`src/rtl/spi_ram_pkg.sv`:
```
// Shared definitions for the SPI-to-RAM arbiter: command codes, FSM state
// encoding and pending-entry field widths.
package spi_ram_pkg;

    localparam int RX_W      = 10;
    localparam int CMD_W     = 2;
    localparam int PAYLOAD_W = 8;

    localparam logic [CMD_W-1:0] CMD_WR_ADDR = 2'b00;
    localparam logic [CMD_W-1:0] CMD_WR_DATA = 2'b01;
    localparam logic [CMD_W-1:0] CMD_RD_ADDR = 2'b10;
    localparam logic [CMD_W-1:0] CMD_RD_DATA = 2'b11;

    // Pending entry fields: {valid, we, addr, data}; addr/data widths follow
    // the ADDR_SIZE / DATA_W parameters of the top module.
    localparam int PEND_VALID_W = 1;
    localparam int PEND_WE_W    = 1;

    typedef enum logic [4:0] {
        ST_IDLE     = 5'b00001,
        ST_SPI_ACC  = 5'b00010,
        ST_HOST_ACC = 5'b00100,
        ST_SPI_RSP  = 5'b01000,
        ST_HOST_RSP = 5'b10000
    } state_t;

    // Commands 01 and 11 carry a memory access; 00 and 10 only load addresses.
    function automatic logic is_mem_cmd(input logic [CMD_W-1:0] cmd);
        return cmd[0];
    endfunction

endpackage

```
`src/rtl/rr_arbiter2.sv`:
```
// Two-requester round-robin arbiter. last_grant = 1 means requester A won
// the previous accepted grant, so B wins the next tie.
module rr_arbiter2 (
    input  logic clk,
    input  logic rst,
    input  logic req_a,
    input  logic req_b,
    input  logic accept,
    output logic gnt_a,
    output logic gnt_b
);

    logic last_grant;

    // Grant decision: a lone requester wins, a tie goes to the side not served last.
    always_comb begin
        gnt_a = accept && req_a && (!req_b || !last_grant);
        gnt_b = accept && req_b && (!req_a ||  last_grant);
    end

    // Remember who was served, only when a grant is actually taken.
    always_ff @(posedge clk) begin
        if (rst) begin
            last_grant <= 1'b0;
        end else if (gnt_a) begin
            last_grant <= 1'b1;
        end else if (gnt_b) begin
            last_grant <= 1'b0;
        end
    end

endmodule

```
`src/rtl/spi_ram_arbiter.sv`:
```
// SPI command decoder and RAM sharing between the SPI slave and a local host.
//
// state     | meaning
// ----------+----------------------------------------------------------
// IDLE      | waiting; arbitrate between pending SPI entry and host_req
// SPI_ACC   | RAM access from the pending SPI entry (pending clears)
// HOST_ACC  | RAM access from the host fields, host_gnt pulses
// SPI_RSP   | capture mem_rdata into tx_data, tx_valid next cycle
// HOST_RSP  | capture mem_rdata into host_rdata, host_rvalid next cycle
module spi_ram_arbiter
    import spi_ram_pkg::*;
#(
    parameter int MEM_DEPTH = 256,
    parameter int ADDR_SIZE = 8,
    parameter int DATA_W    = 8
) (
    input  logic                 clk,
    input  logic                 rst,
    input  logic [RX_W-1:0]      rx_data,
    input  logic                 rx_valid,
    output logic [7:0]           tx_data,
    output logic                 tx_valid,
    input  logic                 host_req,
    input  logic                 host_we,
    input  logic [ADDR_SIZE-1:0] host_addr,
    input  logic [DATA_W-1:0]    host_wdata,
    output logic                 host_gnt,
    output logic                 host_rvalid,
    output logic [DATA_W-1:0]    host_rdata,
    output logic                 mem_en,
    output logic                 mem_we,
    output logic [ADDR_SIZE-1:0] mem_addr,
    output logic [DATA_W-1:0]    mem_wdata,
    input  logic [DATA_W-1:0]    mem_rdata,
    output logic                 spi_ovf
);

    if (DATA_W != PAYLOAD_W || ADDR_SIZE > PAYLOAD_W || MEM_DEPTH != (1 << ADDR_SIZE)) begin : g_param_check
        $error("spi_ram_arbiter: inconsistent MEM_DEPTH/ADDR_SIZE/DATA_W");
    end

    logic [CMD_W-1:0]     cmd;
    logic [PAYLOAD_W-1:0] payload;
    logic                 mem_cmd;
    logic                 pend_free;

    logic [ADDR_SIZE-1:0] wr_addr;
    logic [ADDR_SIZE-1:0] rd_addr;
    logic                 pend_valid;
    logic                 pend_we;
    logic [ADDR_SIZE-1:0] pend_addr;
    logic [DATA_W-1:0]    pend_data;

    logic                 gnt_spi;
    logic                 gnt_host;
    state_t               state;

    // Split the SPI word; the pending slot frees up in the cycle it is consumed.
    always_comb begin
        cmd       = rx_data[RX_W-1 -: CMD_W];
        payload   = rx_data[PAYLOAD_W-1:0];
        mem_cmd   = rx_valid && is_mem_cmd(cmd);
        pend_free = !pend_valid || (state == ST_SPI_ACC);
    end

    rr_arbiter2 u_arb (
        .clk    (clk),
        .rst    (rst),
        .req_a  (pend_valid),
        .req_b  (host_req),
        .accept (state == ST_IDLE),
        .gnt_a  (gnt_spi),
        .gnt_b  (gnt_host)
    );

    // Command decode: address registers, one-deep pending entry, sticky overflow.
    always_ff @(posedge clk) begin
        if (rst) begin
            wr_addr    <= '0;
            rd_addr    <= '0;
            pend_valid <= 1'b0;
            pend_we    <= 1'b0;
            pend_addr  <= '0;
            pend_data  <= '0;
            spi_ovf    <= 1'b0;
        end else begin
            if (rx_valid && cmd == CMD_WR_ADDR) begin
                wr_addr <= payload[ADDR_SIZE-1:0];
            end
            if (rx_valid && cmd == CMD_RD_ADDR) begin
                rd_addr <= payload[ADDR_SIZE-1:0];
            end
            if (state == ST_SPI_ACC) begin
                pend_valid <= 1'b0;
            end
            if (mem_cmd) begin
                if (pend_free) begin
                    pend_valid <= 1'b1;
                    pend_we    <= (cmd == CMD_WR_DATA);
                    pend_addr  <= (cmd == CMD_WR_DATA) ? wr_addr : rd_addr;
                    pend_data  <= payload[DATA_W-1:0];
                end else begin
                    spi_ovf <= 1'b1;
                end
            end
        end
    end

    // Access sequencer with registered RAM, grant and response outputs.
    always_ff @(posedge clk) begin
        if (rst) begin
            state       <= ST_IDLE;
            tx_data     <= '0;
            tx_valid    <= 1'b0;
            host_gnt    <= 1'b0;
            host_rvalid <= 1'b0;
            host_rdata  <= '0;
            mem_en      <= 1'b0;
            mem_we      <= 1'b0;
            mem_addr    <= '0;
            mem_wdata   <= '0;
        end else begin
            mem_en      <= 1'b0;
            mem_we      <= 1'b0;
            host_gnt    <= 1'b0;
            tx_valid    <= 1'b0;
            host_rvalid <= 1'b0;
            case (state)
                ST_IDLE: begin
                    if (gnt_spi) begin
                        state     <= ST_SPI_ACC;
                        mem_en    <= 1'b1;
                        mem_we    <= pend_we;
                        mem_addr  <= pend_addr;
                        mem_wdata <= pend_data;
                    end else if (gnt_host) begin
                        state     <= ST_HOST_ACC;
                        mem_en    <= 1'b1;
                        mem_we    <= host_we;
                        mem_addr  <= host_addr;
                        mem_wdata <= host_wdata;
                        host_gnt  <= 1'b1;
                    end
                end
                ST_SPI_ACC: begin
                    state <= mem_we ? ST_IDLE : ST_SPI_RSP;
                end
                ST_HOST_ACC: begin
                    state <= mem_we ? ST_IDLE : ST_HOST_RSP;
                end
                ST_SPI_RSP: begin
                    tx_data  <= mem_rdata;
                    tx_valid <= 1'b1;
                    state    <= ST_IDLE;
                end
                ST_HOST_RSP: begin
                    host_rdata  <= mem_rdata;
                    host_rvalid <= 1'b1;
                    state       <= ST_IDLE;
                end
                default: begin
                    state <= ST_IDLE;
                end
            endcase
        end
    end

endmodule

```
`config.mk`:
```
export PLATFORM = ihp-sg13g2
export DESIGN_NAME = spi_ram_arbiter
export DESIGN_NICKNAME = d
export VERILOG_FILES = /design/src/rtl/spi_ram_pkg.sv /design/src/rtl/rr_arbiter2.sv /design/src/rtl/spi_ram_arbiter.sv
export SDC_FILE = /design/constraint.sdc
export NUM_CORES = 1
export LEC_CHECK = 0
export BUFFER_PORTS_ARGS = -buffer_cell sg13g2_buf_2
export CORE_UTILIZATION = 35
export CTS_CLUSTER_DIAMETER = 80
export DETAILED_ROUTE_END_ITERATION = 6
export GPL_TIMING_DRIVEN = 0
export SETUP_SLACK_MARGIN = 0.4
export SKIP_CTS_REPAIR_TIMING = 1
export SLEW_MARGIN = 10
export SYNTH_ARGS = -nofsm -noshare
export SYNTH_HDL_FRONTEND = slang
export SYNTH_HIERARCHICAL = 1
export SYNTH_SLANG_ARGS = --single-unit
```
`constraint.sdc`:
```
create_clock -name clk -period 2 [get_ports clk]
set_input_delay 0.1 -clock clk [delete_from_list [all_inputs] [get_ports clk]]
set_output_delay 0.1 -clock clk [all_outputs]
set_load 0.02 [all_outputs]
```
-- Word-level counts from Yosys, hierarchy flattened
Cells that the tools add are included.
- mux-type cells: 21
- bitwise logic cells: 2
- eq/ne operators: 8
- reduce and logical (&&, ||, !) cells: 20
- operators by type and width (operator ; count):
    2-to-1 mux 8 bit ; 5
    2-to-1 mux 5 bit ; 3
    case mux 5 bit (3 select lines) ; 1
    2-to-1 mux 1 bit ; 11
    logical AND 1 bit ; 7
    AND reduction 2 bit ; 3
    equality test 5 x 1 -> 1 bit, second input constant ; 1
    equality test 5 x 2 -> 1 bit, second input constant ; 1
    equality test 5 x 3 -> 1 bit, second input constant ; 1
    equality test 5 x 4 -> 1 bit, second input constant ; 1
    equality test 5 bit, second input constant ; 1
    2-to-1 mux 4 bit ; 1
    zero test 1 bit ; 3
    logical OR 1 bit ; 3
    inequality test 3 bit, second input constant ; 1
    OR reduction 3 bit ; 1
    equality test 2 x 1 -> 1 bit, second input constant ; 1
    equality test 2 bit, second input constant ; 1
    zero test 2 bit ; 1
    NOT 1 bit ; 2
    nonzero test 2 bit ; 1
    OR reduction 2 bit ; 1
- output and inout port bits: 38
- bits in registers: 78
- input port bits: 39
- logic and storage cells: 69

-- Depth between registers and ports, before layout
Gate-level depths: netlist of run 1.
- word-level depth: 6
- mapped depth: 11
- gate-level depth less buffers: 9

-- Modules after synthesis
The synthesis of run 1 kept the hierarchy.
- by module, submodules not included (module ; instances ; area an instance (µm²) ; cells each ; seq. area each (µm²)):
    spi_ram_arbiter ; 1 ; 6651.6 ; 346 ; 3772.1
    rr_arbiter2 ; 1 ; 137.9 ; 10 ; 49.0

-- Least setup slack after synthesis of run 1
No wires, ideal clock.
- path type: register to register
- from: reg state[2]
- to: reg mem_addr[0]
- buffers on the path: 2
- cell stages (with the launch flop): 11
- path slack: 509 ps
- arrival time: 1366 ps
- library setup time: 126 ps
- clock period less this slack: 1491 ps
- data required time: 1874 ps
- cells stage by stage: dfrbpq_1 -> nor3_1 -> nand3_1 -> inv_1 -> nand2_1 -> a21oi_1 -> buf_2 -> buf_1 -> mux2_1 -> nor2_1 -> nor3_1
- longest elaborated chain between the ends: 5
- elaborated cells on any way between the ends: 8
- those cells by class: eq/ne: 1; mux: 1; reduce/logical: 6
- RTL lines (item ; RTL line ; source):
    start: declaration ; spi_ram_arbiter.sv:56 ; state_t state;
    start signal: assignment ; spi_ram_arbiter.sv:146 ; state <= mem_we ? ST_IDLE : ST_SPI_RSP;
    start signal: assignment ; spi_ram_arbiter.sv:149 ; state <= mem_we ? ST_IDLE : ST_HOST_RSP;
    equality test 5 x 1 -> 1 bit (*) ; spi_ram_arbiter.sv:71 ; .accept (state == ST_IDLE),
    logical AND 1 bit (*) (2 in a row) ; rr_arbiter2.sv:17 ; gnt_a = accept && req_a && (!req_b || !last_grant);
    named net gnt_spi ; spi_ram_arbiter.sv:54 ; logic gnt_spi;
    nonzero test 2 bit (no line) ; - ;
    AND reduction 2 bit (no line) ; - ;
    end signal: assignment ; spi_ram_arbiter.sv:134 ; mem_addr <= pend_addr;
    end signal: assignment ; spi_ram_arbiter.sv:140 ; mem_addr <= host_addr;
    end: declaration ; spi_ram_arbiter.sv:32 ; output logic [ADDR_SIZE-1:0] mem_addr,
The timed path passes the listed nets; every way through them passes the cells marked *.
A chain may end at the register's enable or synchronous reset.

-- Worst setup path after layout of run 1
- from: reg state[3]
- to: reg mem_addr[2]
The elaborated chain is that of the path after synthesis.

==> results of run 1 <==
[layer usage]
metal | wire (microns) | part of all wire, %
Metal5 | 0 | 0
Metal4 | 162 | 1.2
Metal3 | 5550 | 42
Metal2 | 7490 | 57
[sequential cells by signal, indices dropped and copies added (netlist names), 5 cells and up]
| signal | cells |
|---|---|
| rd_addr | 8 |
| pend_addr | 8 |
| pend_data | 8 |
| state | 5 |
| tx_data | 8 |
| host_rdata | 8 |
| mem_wdata | 8 |
| mem_addr | 8 |
| wr_addr | 8 |
[through the flow]
| stage | area (sq um) | instances | hold slack, ns |
|---|---|---|---|
| 2_1_floorplan | 7340 | 432 | 0.156 |
| 3_3_place_gp | 8030 | 508 | 0.231 |
| 3_5_place_dp | 8150 | 525 | 0.237 |
| 4_1_cts | 8910 | 544 | -0.0781 |
| 5_1_grt | 9210 | 559 | 0.00857 |
| 6_report | 9210 | 559 | 0.00927 |
[worst max-delay path, stage by stage, from the launching register on]
cell and delay [ns]:
dfrbpq_2 0.19, nor3_2 0.14, nand3_1 0.14, inv_2 0.09
nand2_2 0.07, a21oi_2 0.08, buf_2 0.09, buf_8 0.07
buf_8 0.08, buf_8 0.08, buf_8 0.08, mux2_1 0.16
nor2_1 0.08, nor3_1 0.04
[cell usage after synthesis, types with 3 or more instances]
library cell  number
dfrbpq_1          78
nor3_1            18
inv_1              7
nand3b_1           3
mux2_1            50
nand2b_1           8
mux2_2             7
a21oi_1           20
buf_1             12
buf_2              7
nor2b_1           56
nand2_1           28
nor2_1            39
[cells by family after synthesis]
logic type      synth area share, %
compound gates                 3.58
simple gates                   21.0
mux                            15.4
flops                          56.3
other cells                   0.214
buf+inv                        3.47
[power groups by stage]
| stage | sequential (W) | clock [W] | combinational [W] |
|---|---|---|---|
| after floorplan | 0.00236 | 0 | 0.000277 |
| after global placement | 0.00232 | 0 | 0.000470 |
| after detailed placement | 0.00232 | 0 | 0.000495 |
| after CTS | 0.00231 | 0.00172 | 0.000497 |
| after global routing | 0.00232 | 0.00179 | 0.000615 |
| final | 0.00231 | 0.00170 | 0.000564 |
[layout make-up]
| cell class | count | area, sq um |
|---|---|---|
| fill | 1106 | 9670 |
| sequential | 78 | 3830 |
| multi-input combinational | 248 | 2760 |
| timing repair buffer | 108 | 1010 |
| clock buffer | 17 | 749 |
| tie | 78 | 566 |
| buffer | 21 | 250 |
| inverter | 7 | 39.9 |
| clock inverter | 2 | 10.9 |
[path summary, 6_finish.rpt]
kind	from	end	slack (ns)	cells past startpoint
setup / recovery	state[3]$_SDFFE_PP0P_	mem_addr[2]$_SDFFE_PP0P_	0.48	13
hold / removal	rx_data[3]	rd_addr[3]$_SDFFE_PP0P_	0.009	3
setup reg to reg	state[3]$_SDFFE_PP0P_	mem_addr[2]$_SDFFE_PP0P_	0.48	13
hold reg to reg	spi_ovf$_SDFFE_PP0P_	spi_ovf$_SDFFE_PP0P_	0.29	2
==> summary.md, run 1 <==
| Metric | Value |
|---|---|
| Status | complete, but fails checks |
| Failing checks | max-fanout violations |
| Buffers on Ports | 76 |
| Maximum Capacitance Violations | 0 |
| Total Power | around 0.0046 W |
| CTS tree | done |
| Crit start category | flip-flop |
| Top cells by area, synth | dfrbpq_1 56%, mux2_1 13%, nor2b_1 7.5% |
| Row cnt | 36 |
| Util after Layout | just under 50% |
| Register bit total from synthesis | 78 |
| Most frequent cells in the layout | 83 x buf_2, 78 x tiehi, 75 x dfrbpq_1, 56 x nor2b_1, 50 x mux2_1 |
| Tmin final | 1.52 ns |
| Initial Util | 36.0% |
| Yosys top cell by area | dfrbpq_1 |
| Sequential power share | between 50 and 60% |
| Synth Instances | 356 |
| Antenna violations before repair | 0 |
| Max Slew Vio Count | 0 |
| Grt ovf | 0 |
| Yosys warning count | 4 |
| Setup TNS | 0 ns |
| Clock network fraction of design power | 37.1% |
| Synthesized area | 6790 sq um |
| Worst Skew | between 0.004 and 0.005 ns |
| CTS Buffer Depth | 2 |
| Worst-path maximum fanout | 8 |
| Post-route ant nets | 0 |
| Diodes inserted | 0 |
| Worst Path Required | 2.17 ns |
| Switching Fraction | 18.0% |
| Well Taps | 0 |
| Average vias per placed instance | 5.16 |
| Max-fanout violation count | 1 |
| GP Congestion | 0.509 |
| Slew @ Worst Pin | 0.503 ns |
| Drt wl/cell | 23.6 microns |
| CP Class | flip-flop to flip-flop |
| Initial drt markers | 134 |
| Max Freq | 657 MHz |
| GR peak layer | Metal2 |
| Worst EP arrival | 1.69 ns |
| Root cell of the clock tree | buf_8 |
| GRT Util Overall | 6.03% |
| Grt Metal4 use | 0% |
| Fin nets | about 600 |
| Final setup viols | 0 |
| Pre-Repair DR Iteration Count | 4 |
| IO Count | between 70 and 80 |
| Post-synthesis sequential area ratio | 56.3% |
| Worst-path clk slew | 0.03 ns |
| Largest net degree at the start of global routing | 17 |
| Routed via count | 2,884 |
| Metal2 global-route usage | 15.7% |
| Synthesized area per cell | approximately 19 sq um |
| Synth unique cells | 28 |
| TritonCTS buffer count | 17 |
| P_leak | 661 nW |
| Period utilization | 76.1% |
| NetSw | ~0.00082 W |
| CTS Sinks | between 70 and 80 |
| Most common cell after layout, fill and taps aside | buf_2 |
| P&R area growth vs syn | 35.6% |
| Dpl ws | -0.0410 ns |
| RSZ-0062 raised after global routing | false |
| Chip Width | about 170 microns |
| Dominant synthesized flop cell | dfrbpq_1 |
| DRT Wirelength | 13,200 microns |
| Layout cell share with drive strength beyond 1 | 24.0% |
| Die area | 30,400 sq um |
| Pwr Density | 496 nW/um^2 |
| First-pass GRT wire length | 20,400 microns |
| DP HPWL | 10,600 microns |
| Setup WS post-layout | 0.479 ns |
| Core Footprint | 18,900 sq um |
| Combinational share of power | 12.3% |
| Final Hold Vio Count | 0 |
| Die Y | 174 microns |
| Top-area cell type share of the netlist area | 56.3% |
| # H-tree levels | 4 |
| Worst Hold Class | input port to flip-flop |
| Power Internal | 0.00374 W |
| Crit end category | flip-flop |
| Worst skew pair latency | 0.29 ns |
| Metal3 usage | under 10% |
| Residual DRC | 0 |
| Max transition margin | 79.9% |
| Max IR drop VDD | around 0.0063 V |
| Vias in the first global route | 3,038 |
(Power assumes the default switching activity.)
==> run 2, diff against run 1 <==
==> constraint.sdc (replaced) <==
create_clock -name clk -period 1.3 [get_ports clk]
set_input_delay 0.065 -clock clk [delete_from_list [all_inputs] [get_ports clk]]
set_output_delay 0.065 -clock clk [all_outputs]
set_load 0.02 [all_outputs]
==> run 2 against run 1 <==
The flow finishes with violations (negative hold slack, max-fanout violations, negative setup slack). Final cell count increased by 6.6%. Die area unchanged. Critical path depth decreased by 1. Cell area increased by 9.1%. Largest cell class unchanged. Worst hold slack got worse by 0.010 ns. Largest power group unchanged. Flip-flop and latch count unchanged. Critical endpoint is now mem_wdata[2]$_SDFFE_PP0P_. Wire length increased by 5.1%.
==> summary.md, run 2 (synthesized netlist as in run 1, its figures left out) <==
| Metric | Value |
|---|---|
| Status | complete, but fails checks |
| Failing checks | negative hold slack, max-fanout violations, negative setup slack |
| Worst reg2reg setup slack | -0.16 ns |
| CP Depth | 12 |
| CP cell instances | nor3_2 > nand3_1 > inv_2 > nand2_2 > a21oi_2 > or2_1 > and4_1 > buf_8 > buf_1 > buf_2 > nor2_1 > nor3_2 |
| P_leak | 633 nW |
| Pwr Density | 746 nW/um^2 |
| Die Y | 174 microns |
| IO Count | 77 |
| Reg-to-Reg Start | state[3]$_SDFFE_PP0P_ |
| # H-tree levels | 4 |
| Max Freq | about 690 MHz |
| GR peak layer | Metal2 |
| Worst reg2reg path depth | 12 |
| Worst hold margin | -0.000975 ns |
| Crit end category | flip-flop |
| Fin nets | 623 |
| CP Class | flip-flop to flip-flop |
| P&R area growth vs syn | 48.0% |
| DRT Wirelength | 13,900 microns |
| GRT Util Overall | 6.20% |
| R2R Path End | mem_wdata[2]$_SDFFE_PP0P_ |
| Worst Path Required | ~1.5 ns |
| Grt ovf | 0 |
| Critical Path Sink | mem_wdata[2]$_SDFFE_PP0P_ |
| Vias in the first global route | around 3,100 |
| Root cell of the clock tree | buf_8 |
| Setup crit start | state[3]$_SDFFE_PP0P_ |
| Worst Skew | 0.00605 ns |
| Diodes inserted | 0 |
| Max incr delay on CP | 0.19 ns |
| Crit path max-delay cell type | dfrbpq_2 |
| Dpl ws | -0.554 ns |
| Average vias per placed instance | 5.04 |
| Util after Layout | approximately 53% |
| Grt Metal4 use | 0% |
| Hold path start | rx_data[8] |
| CTS Buffer Depth | 2 |
| Maximum Capacitance Violations | 0 |
| CP bufs+invs | 4 |
| GP Congestion | about 0.5 |
| Period utilization | 112% |
| Antenna violations before repair | 0 |
| Layout cell share with drive strength beyond 1 | 29.9% |
| Top Family by Delay on Critical Path | simple AND/OR/NAND/NOR gates |
| Final Hold Vio Count | 1 |
| CTS tree | done |
| Crit start category | flip-flop |
| First-pass GRT wire length | slightly above 20,000 microns |
| TritonCTS buffer count | 17 |
| Worst-path maximum fanout | 4 |
| DP HPWL | approximately 10,000 microns |
| Tmin final | 1.46 ns |
| Max IR drop VDD | 0.0129 V |
| Worst EP arrival | roughly 1.6 ns |
| Die area | just over 30,000 sq um |
| Initial Util | between 30% and 40% |
| Worst-path clk slew | 0.03 ns |
| Well Taps | 0 |
| Slew @ Worst Pin | 0.538 ns |
| Metal2 global-route usage | 16.7% |
| Max transition margin | 78.5% |
| Residual DRC | 0 |
| CTS Sinks | 78 |
| Metal3 usage | 9.04% |
| Drt wl/cell | 23.3 microns |
| Max-fanout violation count | 1 |
| Core Footprint | 18,900 sq um |
| RSZ-0062 raised after global routing | true |
| Worst Hold Class | input port to flip-flop |
| Worst skew pair latency | about 0.30 ns |
| Final setup viols | 20 |
| Most common cell after layout, fill and taps aside | buf_2 |
| Row cnt | 36 |
| Setup WS post-layout | -0.159 ns |
| Initial drt markers | between 70 and 80 |
| Routed via count | 3,005 |
| Max Slew Vio Count | 0 |
| Chip Width | around 170 microns |
| Pre-Repair DR Iteration Count | 4 |
| Post-route ant nets | 0 |
| Most common cell on crit path | nor3_2 |
| Most frequent cells in the layout | 86 x buf_2, 78 x tiehi, 75 x dfrbpq_1, 52 x nor2b_1, 50 x mux2_1 |
| Largest net degree at the start of global routing | 17 |
| Buffers on Ports | 76 |
-- run 2: changes by cell type in the layout (fill, tap and decap cells not counted), sizes merged --
cell / before / now
buf: 142 / 171
dlygate4sd3: 4 / 12
-- run 2: area by class of cell --
class,instances,area [sq um]
inverters,7,45.4
multi-input cells,248,2890
clock inverters,2,10.9
fillers,1042,8830
repair buffers,133,1560
tie cells,78,566
flip-flops and latches,78,3830
clock buffers,29,836
plain buffers,21,308
-- run 2: power breakdown --
group,switching (W),internal [W]
Sequential,0.0000716,0.00349
Clock,0.000816,0.00195
Combinational,0.000523,0.000650
-- run 2: per-stage QoR --
stage                     std cells  cell area [sq um]  setup TNS [ns]  total power, W
after floorplan                 432               7450               0         0.00412
after global placement          508               8140          -0.679         0.00436
after detailed placement        525               8260           -7.91         0.00440
after CTS                       556               9110           -8.19         0.00718
after global routing            596              10000           -3.68         0.00774
final                           596              10000           -1.99         0.00750
-- run 2: routing by layer --
metal | share of wire (%) | vias to the layer above | wire (microns)
Metal1 | - | 1643 | -
Metal2 | 59 | 1343 | 8170
Metal3 | 41 | 19 | 5640
Metal4 | 0.48 | 0 | 67
Metal5 | 0 | - | 0
-- run 2: worst register-to-register path: cells and delay by family, from the launching register on --
kind	cells	stage delay (ns)
simple gates	7	0.73
buf+inv	4	0.34
flops	1	0.19
compound gates	1	0.07
-- run 2: worst min path at each step --
stage	slack, ns	end	cells after the start
after floorplan	0.12	u_arb/last_grant$_SDFFE_PP0P_	1
after global placement	0.20	u_arb/last_grant$_SDFFE_PP0P_	2
after detailed placement	0.20	u_arb/last_grant$_SDFFE_PP0P_	2
after CTS	-0.11	u_arb/last_grant$_SDFFE_PP0P_	2
after global routing	-0.001	spi_ovf$_SDFFE_PP0P_	3
final	-0.001	spi_ovf$_SDFFE_PP0P_	3
==> run 3, diff against run 2 <==
==> constraint.sdc (replaced) <==
create_clock -name clk -period 1.3 [get_ports clk]
set_input_delay 0.195 -clock clk [delete_from_list [all_inputs] [get_ports clk]]
set_output_delay 0.195 -clock clk [all_outputs]
set_load 0.02 [all_outputs]
==> run 3 against run 2 <==
The run ends with max-fanout violations, negative setup slack unresolved. Worst hold slack gained 0.034 ns. Combinational power is essentially flat. Sequential share of layout area grew 0.74 points. Power shrank 0.32%. Critical path depth is the same. Critical path type unchanged.
==> summary.md, run 3 (synthesized netlist as in run 1, its figures left out) <==
| Metric | Value |
|---|---|
| Status | complete, but fails checks |
| Failing checks | max-fanout violations, negative setup slack |
| Most common cell on crit path | nor3_2 |
| Post-route ant nets | 0 |
| RSZ-0062 raised after global routing | true |
| Fin nets | approximately 610 |
| Initial Util | around 36% |
| Hold path cells | 2 |
| Most common cell after layout, fill and taps aside | buf_2 |
| Pwr Density | 758 nW/um^2 |
| Die Y | 174 microns |
| Final setup viols | 20 |
| Root cell of the clock tree | buf_8 |
| Worst-path clk slew | about 0.030 ns |
| Largest net degree at the start of global routing | 17 |
| Switching Fraction | 18.8% |
| Worst Path Required | 1.47 ns |
| Sequential power share | a little under half |
| Buffers on Ports | 76 |
| P_leak | 641 nW |
| Crit path max-delay cell type | dfrbpq_2 |
| Antenna violations before repair | 0 |
| CTS Buffer Depth | 2 |
| Worst EP arrival | 1.63 ns |
| Slew @ Worst Pin | 0.541 ns |
| CP Class | flip-flop to flip-flop |
| Setup WS post-layout | -0.162 ns |
| Worst skew pair latency | 0.30 ns |
| Fin cells | approximately 580 |
| Max-fanout violation count | 1 |
| Most frequent cells in the layout | 89 x buf_2, 78 x tiehi, 75 x dfrbpq_1, 52 x nor2b_1, 50 x mux2_1 |
| # H-tree levels | 4 |
| First-pass GRT wire length | between 20,000 and 25,000 microns |
| Initial drt markers | 97 |
| Top Family by Delay on Critical Path | simple AND/OR/NAND/NOR gates |
| R2R Path End | mem_wdata[2]$_SDFFE_PP0P_ |
| WHS Endpoint | u_arb/last_grant$_SDFFE_PP0P_ |
| Worst reg2reg setup slack | -0.16 ns |
| Final Hold Vio Count | 0 |
| P&R area growth vs syn | 45.2% |
| Routed via count | 2,985 |
| NetSw | between 0.001 and 0.0015 W |
| CTS Sinks | 78 |
| Power Internal | 0.00607 W |
| Max Freq | 684 MHz |
| CTS tree | done |
| Hold path start | rst |
| Worst Skew | 0.00645 ns |
| Diodes inserted | 0 |
| Pre-Repair DR Iteration Count | 4 |
| Worst-path maximum fanout | 4 |
| Max transition margin | 78.4% |
| Grt ovf | 0 |
| Tmin final | roughly 1.5 ns |
| Average vias per placed instance | 5.11 |
| Worst Hold Class | input port to flip-flop |
| Combinational share of power | 15.4% |
| Placed insts | about 530 |
| Row cnt | 36 |
| Core Footprint | 18,900 sq um |
| Crit end category | flip-flop |
| Maximum Capacitance Violations | 0 |
| Drt wl/cell | 23.8 microns |
| Chip Width | between 150 and 200 microns |
| Crit start category | flip-flop |
| Well Taps | 0 |
| Max Slew Vio Count | 0 |
| Clock network fraction of design power | 36.9% |
| Layout cell share with drive strength beyond 1 | 31.0% |
| CP bufs+invs | 4 |
| TritonCTS buffer count | 17 |
| GRT Util Overall | 6.20% |
| Max incr delay on CP | 0.19 ns |
| Worst reg2reg path depth | 12 |
| GP Congestion | 0.498 |
| IO Count | 77 |
| Die area | roughly 30,000 sq um |
| Worst hold margin | about 0.033 ns |
| Reg-to-Reg Start | state[3]$_SDFFE_PP0P_ |
| DP HPWL | 10,500 microns |
| Util after Layout | 52.2% |
| Residual DRC | 0 |
| CP cell instances | nor3_2 > nand3_1 > inv_2 > nand2_2 > a21oi_2 > or2_1 > and4_1 > buf_8 > buf_1 > buf_2 > nor2_1 > nor3_2 |
| Max IR drop VDD | slightly below 0.01 V |
| Period utilization | 112% |
| Vias in the first global route | roughly 3,100 |
| DRT Wirelength | 13,900 microns |
==> run 3: cell count changes in the layout (fill, tap and decap cells not counted) <==
cell,delta
dlygate4sd3_1,-12
buf_1,-3
buf_2,+3
==> run 3: worst max-delay path by stage <==
stage / start / endpoint / slack [ns] / cells after the start
2_1_floorplan: state[1]$_SDFFE_PP0P_ / mem_addr[0]$_SDFFE_PP0P_ / 0.06 / 11
3_3_place_gp: state[1]$_SDFFE_PP0P_ / mem_addr[0]$_SDFFE_PP0P_ / -0.07 / 11
3_5_place_dp: state[2]$_SDFFE_PP0P_ / mem_addr[2]$_SDFFE_PP0P_ / -0.55 / 12
4_1_cts: state[2]$_SDFFE_PP0P_ / mem_addr[2]$_SDFFE_PP0P_ / -0.56 / 12
5_1_grt: state[3]$_SDFFE_PP0P_ / mem_wdata[2]$_SDFFE_PP0P_ / -0.24 / 12
6_report: state[3]$_SDFFE_PP0P_ / mem_wdata[2]$_SDFFE_PP0P_ / -0.16 / 12
==> run 3: cell type report <==
type,count,area (sq um)
fillers,1055,9020
flip-flops and latches,78,3830
multi-input cells,248,2890
repair buffers,121,1370
clock buffers,29,836
tie cells,78,566
plain buffers,21,308
inverters,7,45.4
clock inverters,2,10.9
==> run 3: per-stage QoR <==
step	setup TNS [ns]	total power (W)	setup WS (ns)	instance area, sq um
finish	-2.06	0.00747	-0.162	9860
global route	-3.69	0.00772	-0.237	9860
CTS	-8.19	0.00718	-0.558	9110
detailed placement	-7.91	0.00440	-0.554	8260
global placement	-0.679	0.00436	-0.0685	8140
floorplan	0	0.00412	0.0646	7450
==> run 3: worst reg2reg max path, stage delays in order (launching register included) <==
cell	delay, ns
dfrbpq_2	0.19
nor3_2	0.14
nand3_1	0.14
inv_2	0.07
nand2_2	0.06
a21oi_2	0.07
or2_1	0.11
and4_1	0.17
buf_8	0.09
buf_1	0.08
buf_2	0.09
nor2_1	0.04
nor3_2	0.07
==> run 3: power groups by stage <==
| stage | Combinational (W) | Sequential [W] | Clock (W) |
|---|---|---|---|
| 2_1_floorplan | 0.000487 | 0.00364 | 0 |
| 4_1_cts | 0.000825 | 0.00355 | 0.00280 |
| 5_1_grt | 0.00124 | 0.00357 | 0.00290 |
| 3_5_place_dp | 0.000820 | 0.00358 | 0 |
| 6_report | 0.00115 | 0.00356 | 0.00276 |
| 3_3_place_gp | 0.000789 | 0.00357 | 0 |
==> run 3: per-layer routing <==
layer   vias to the layer above  wire length, microns  track usage (%)
Metal1                     1618                     -                -
Metal5                        -                    10                0
Metal4                        4                   133                0
Metal2                     1332                  8110             16.7
Metal3                       31                  5640             9.04
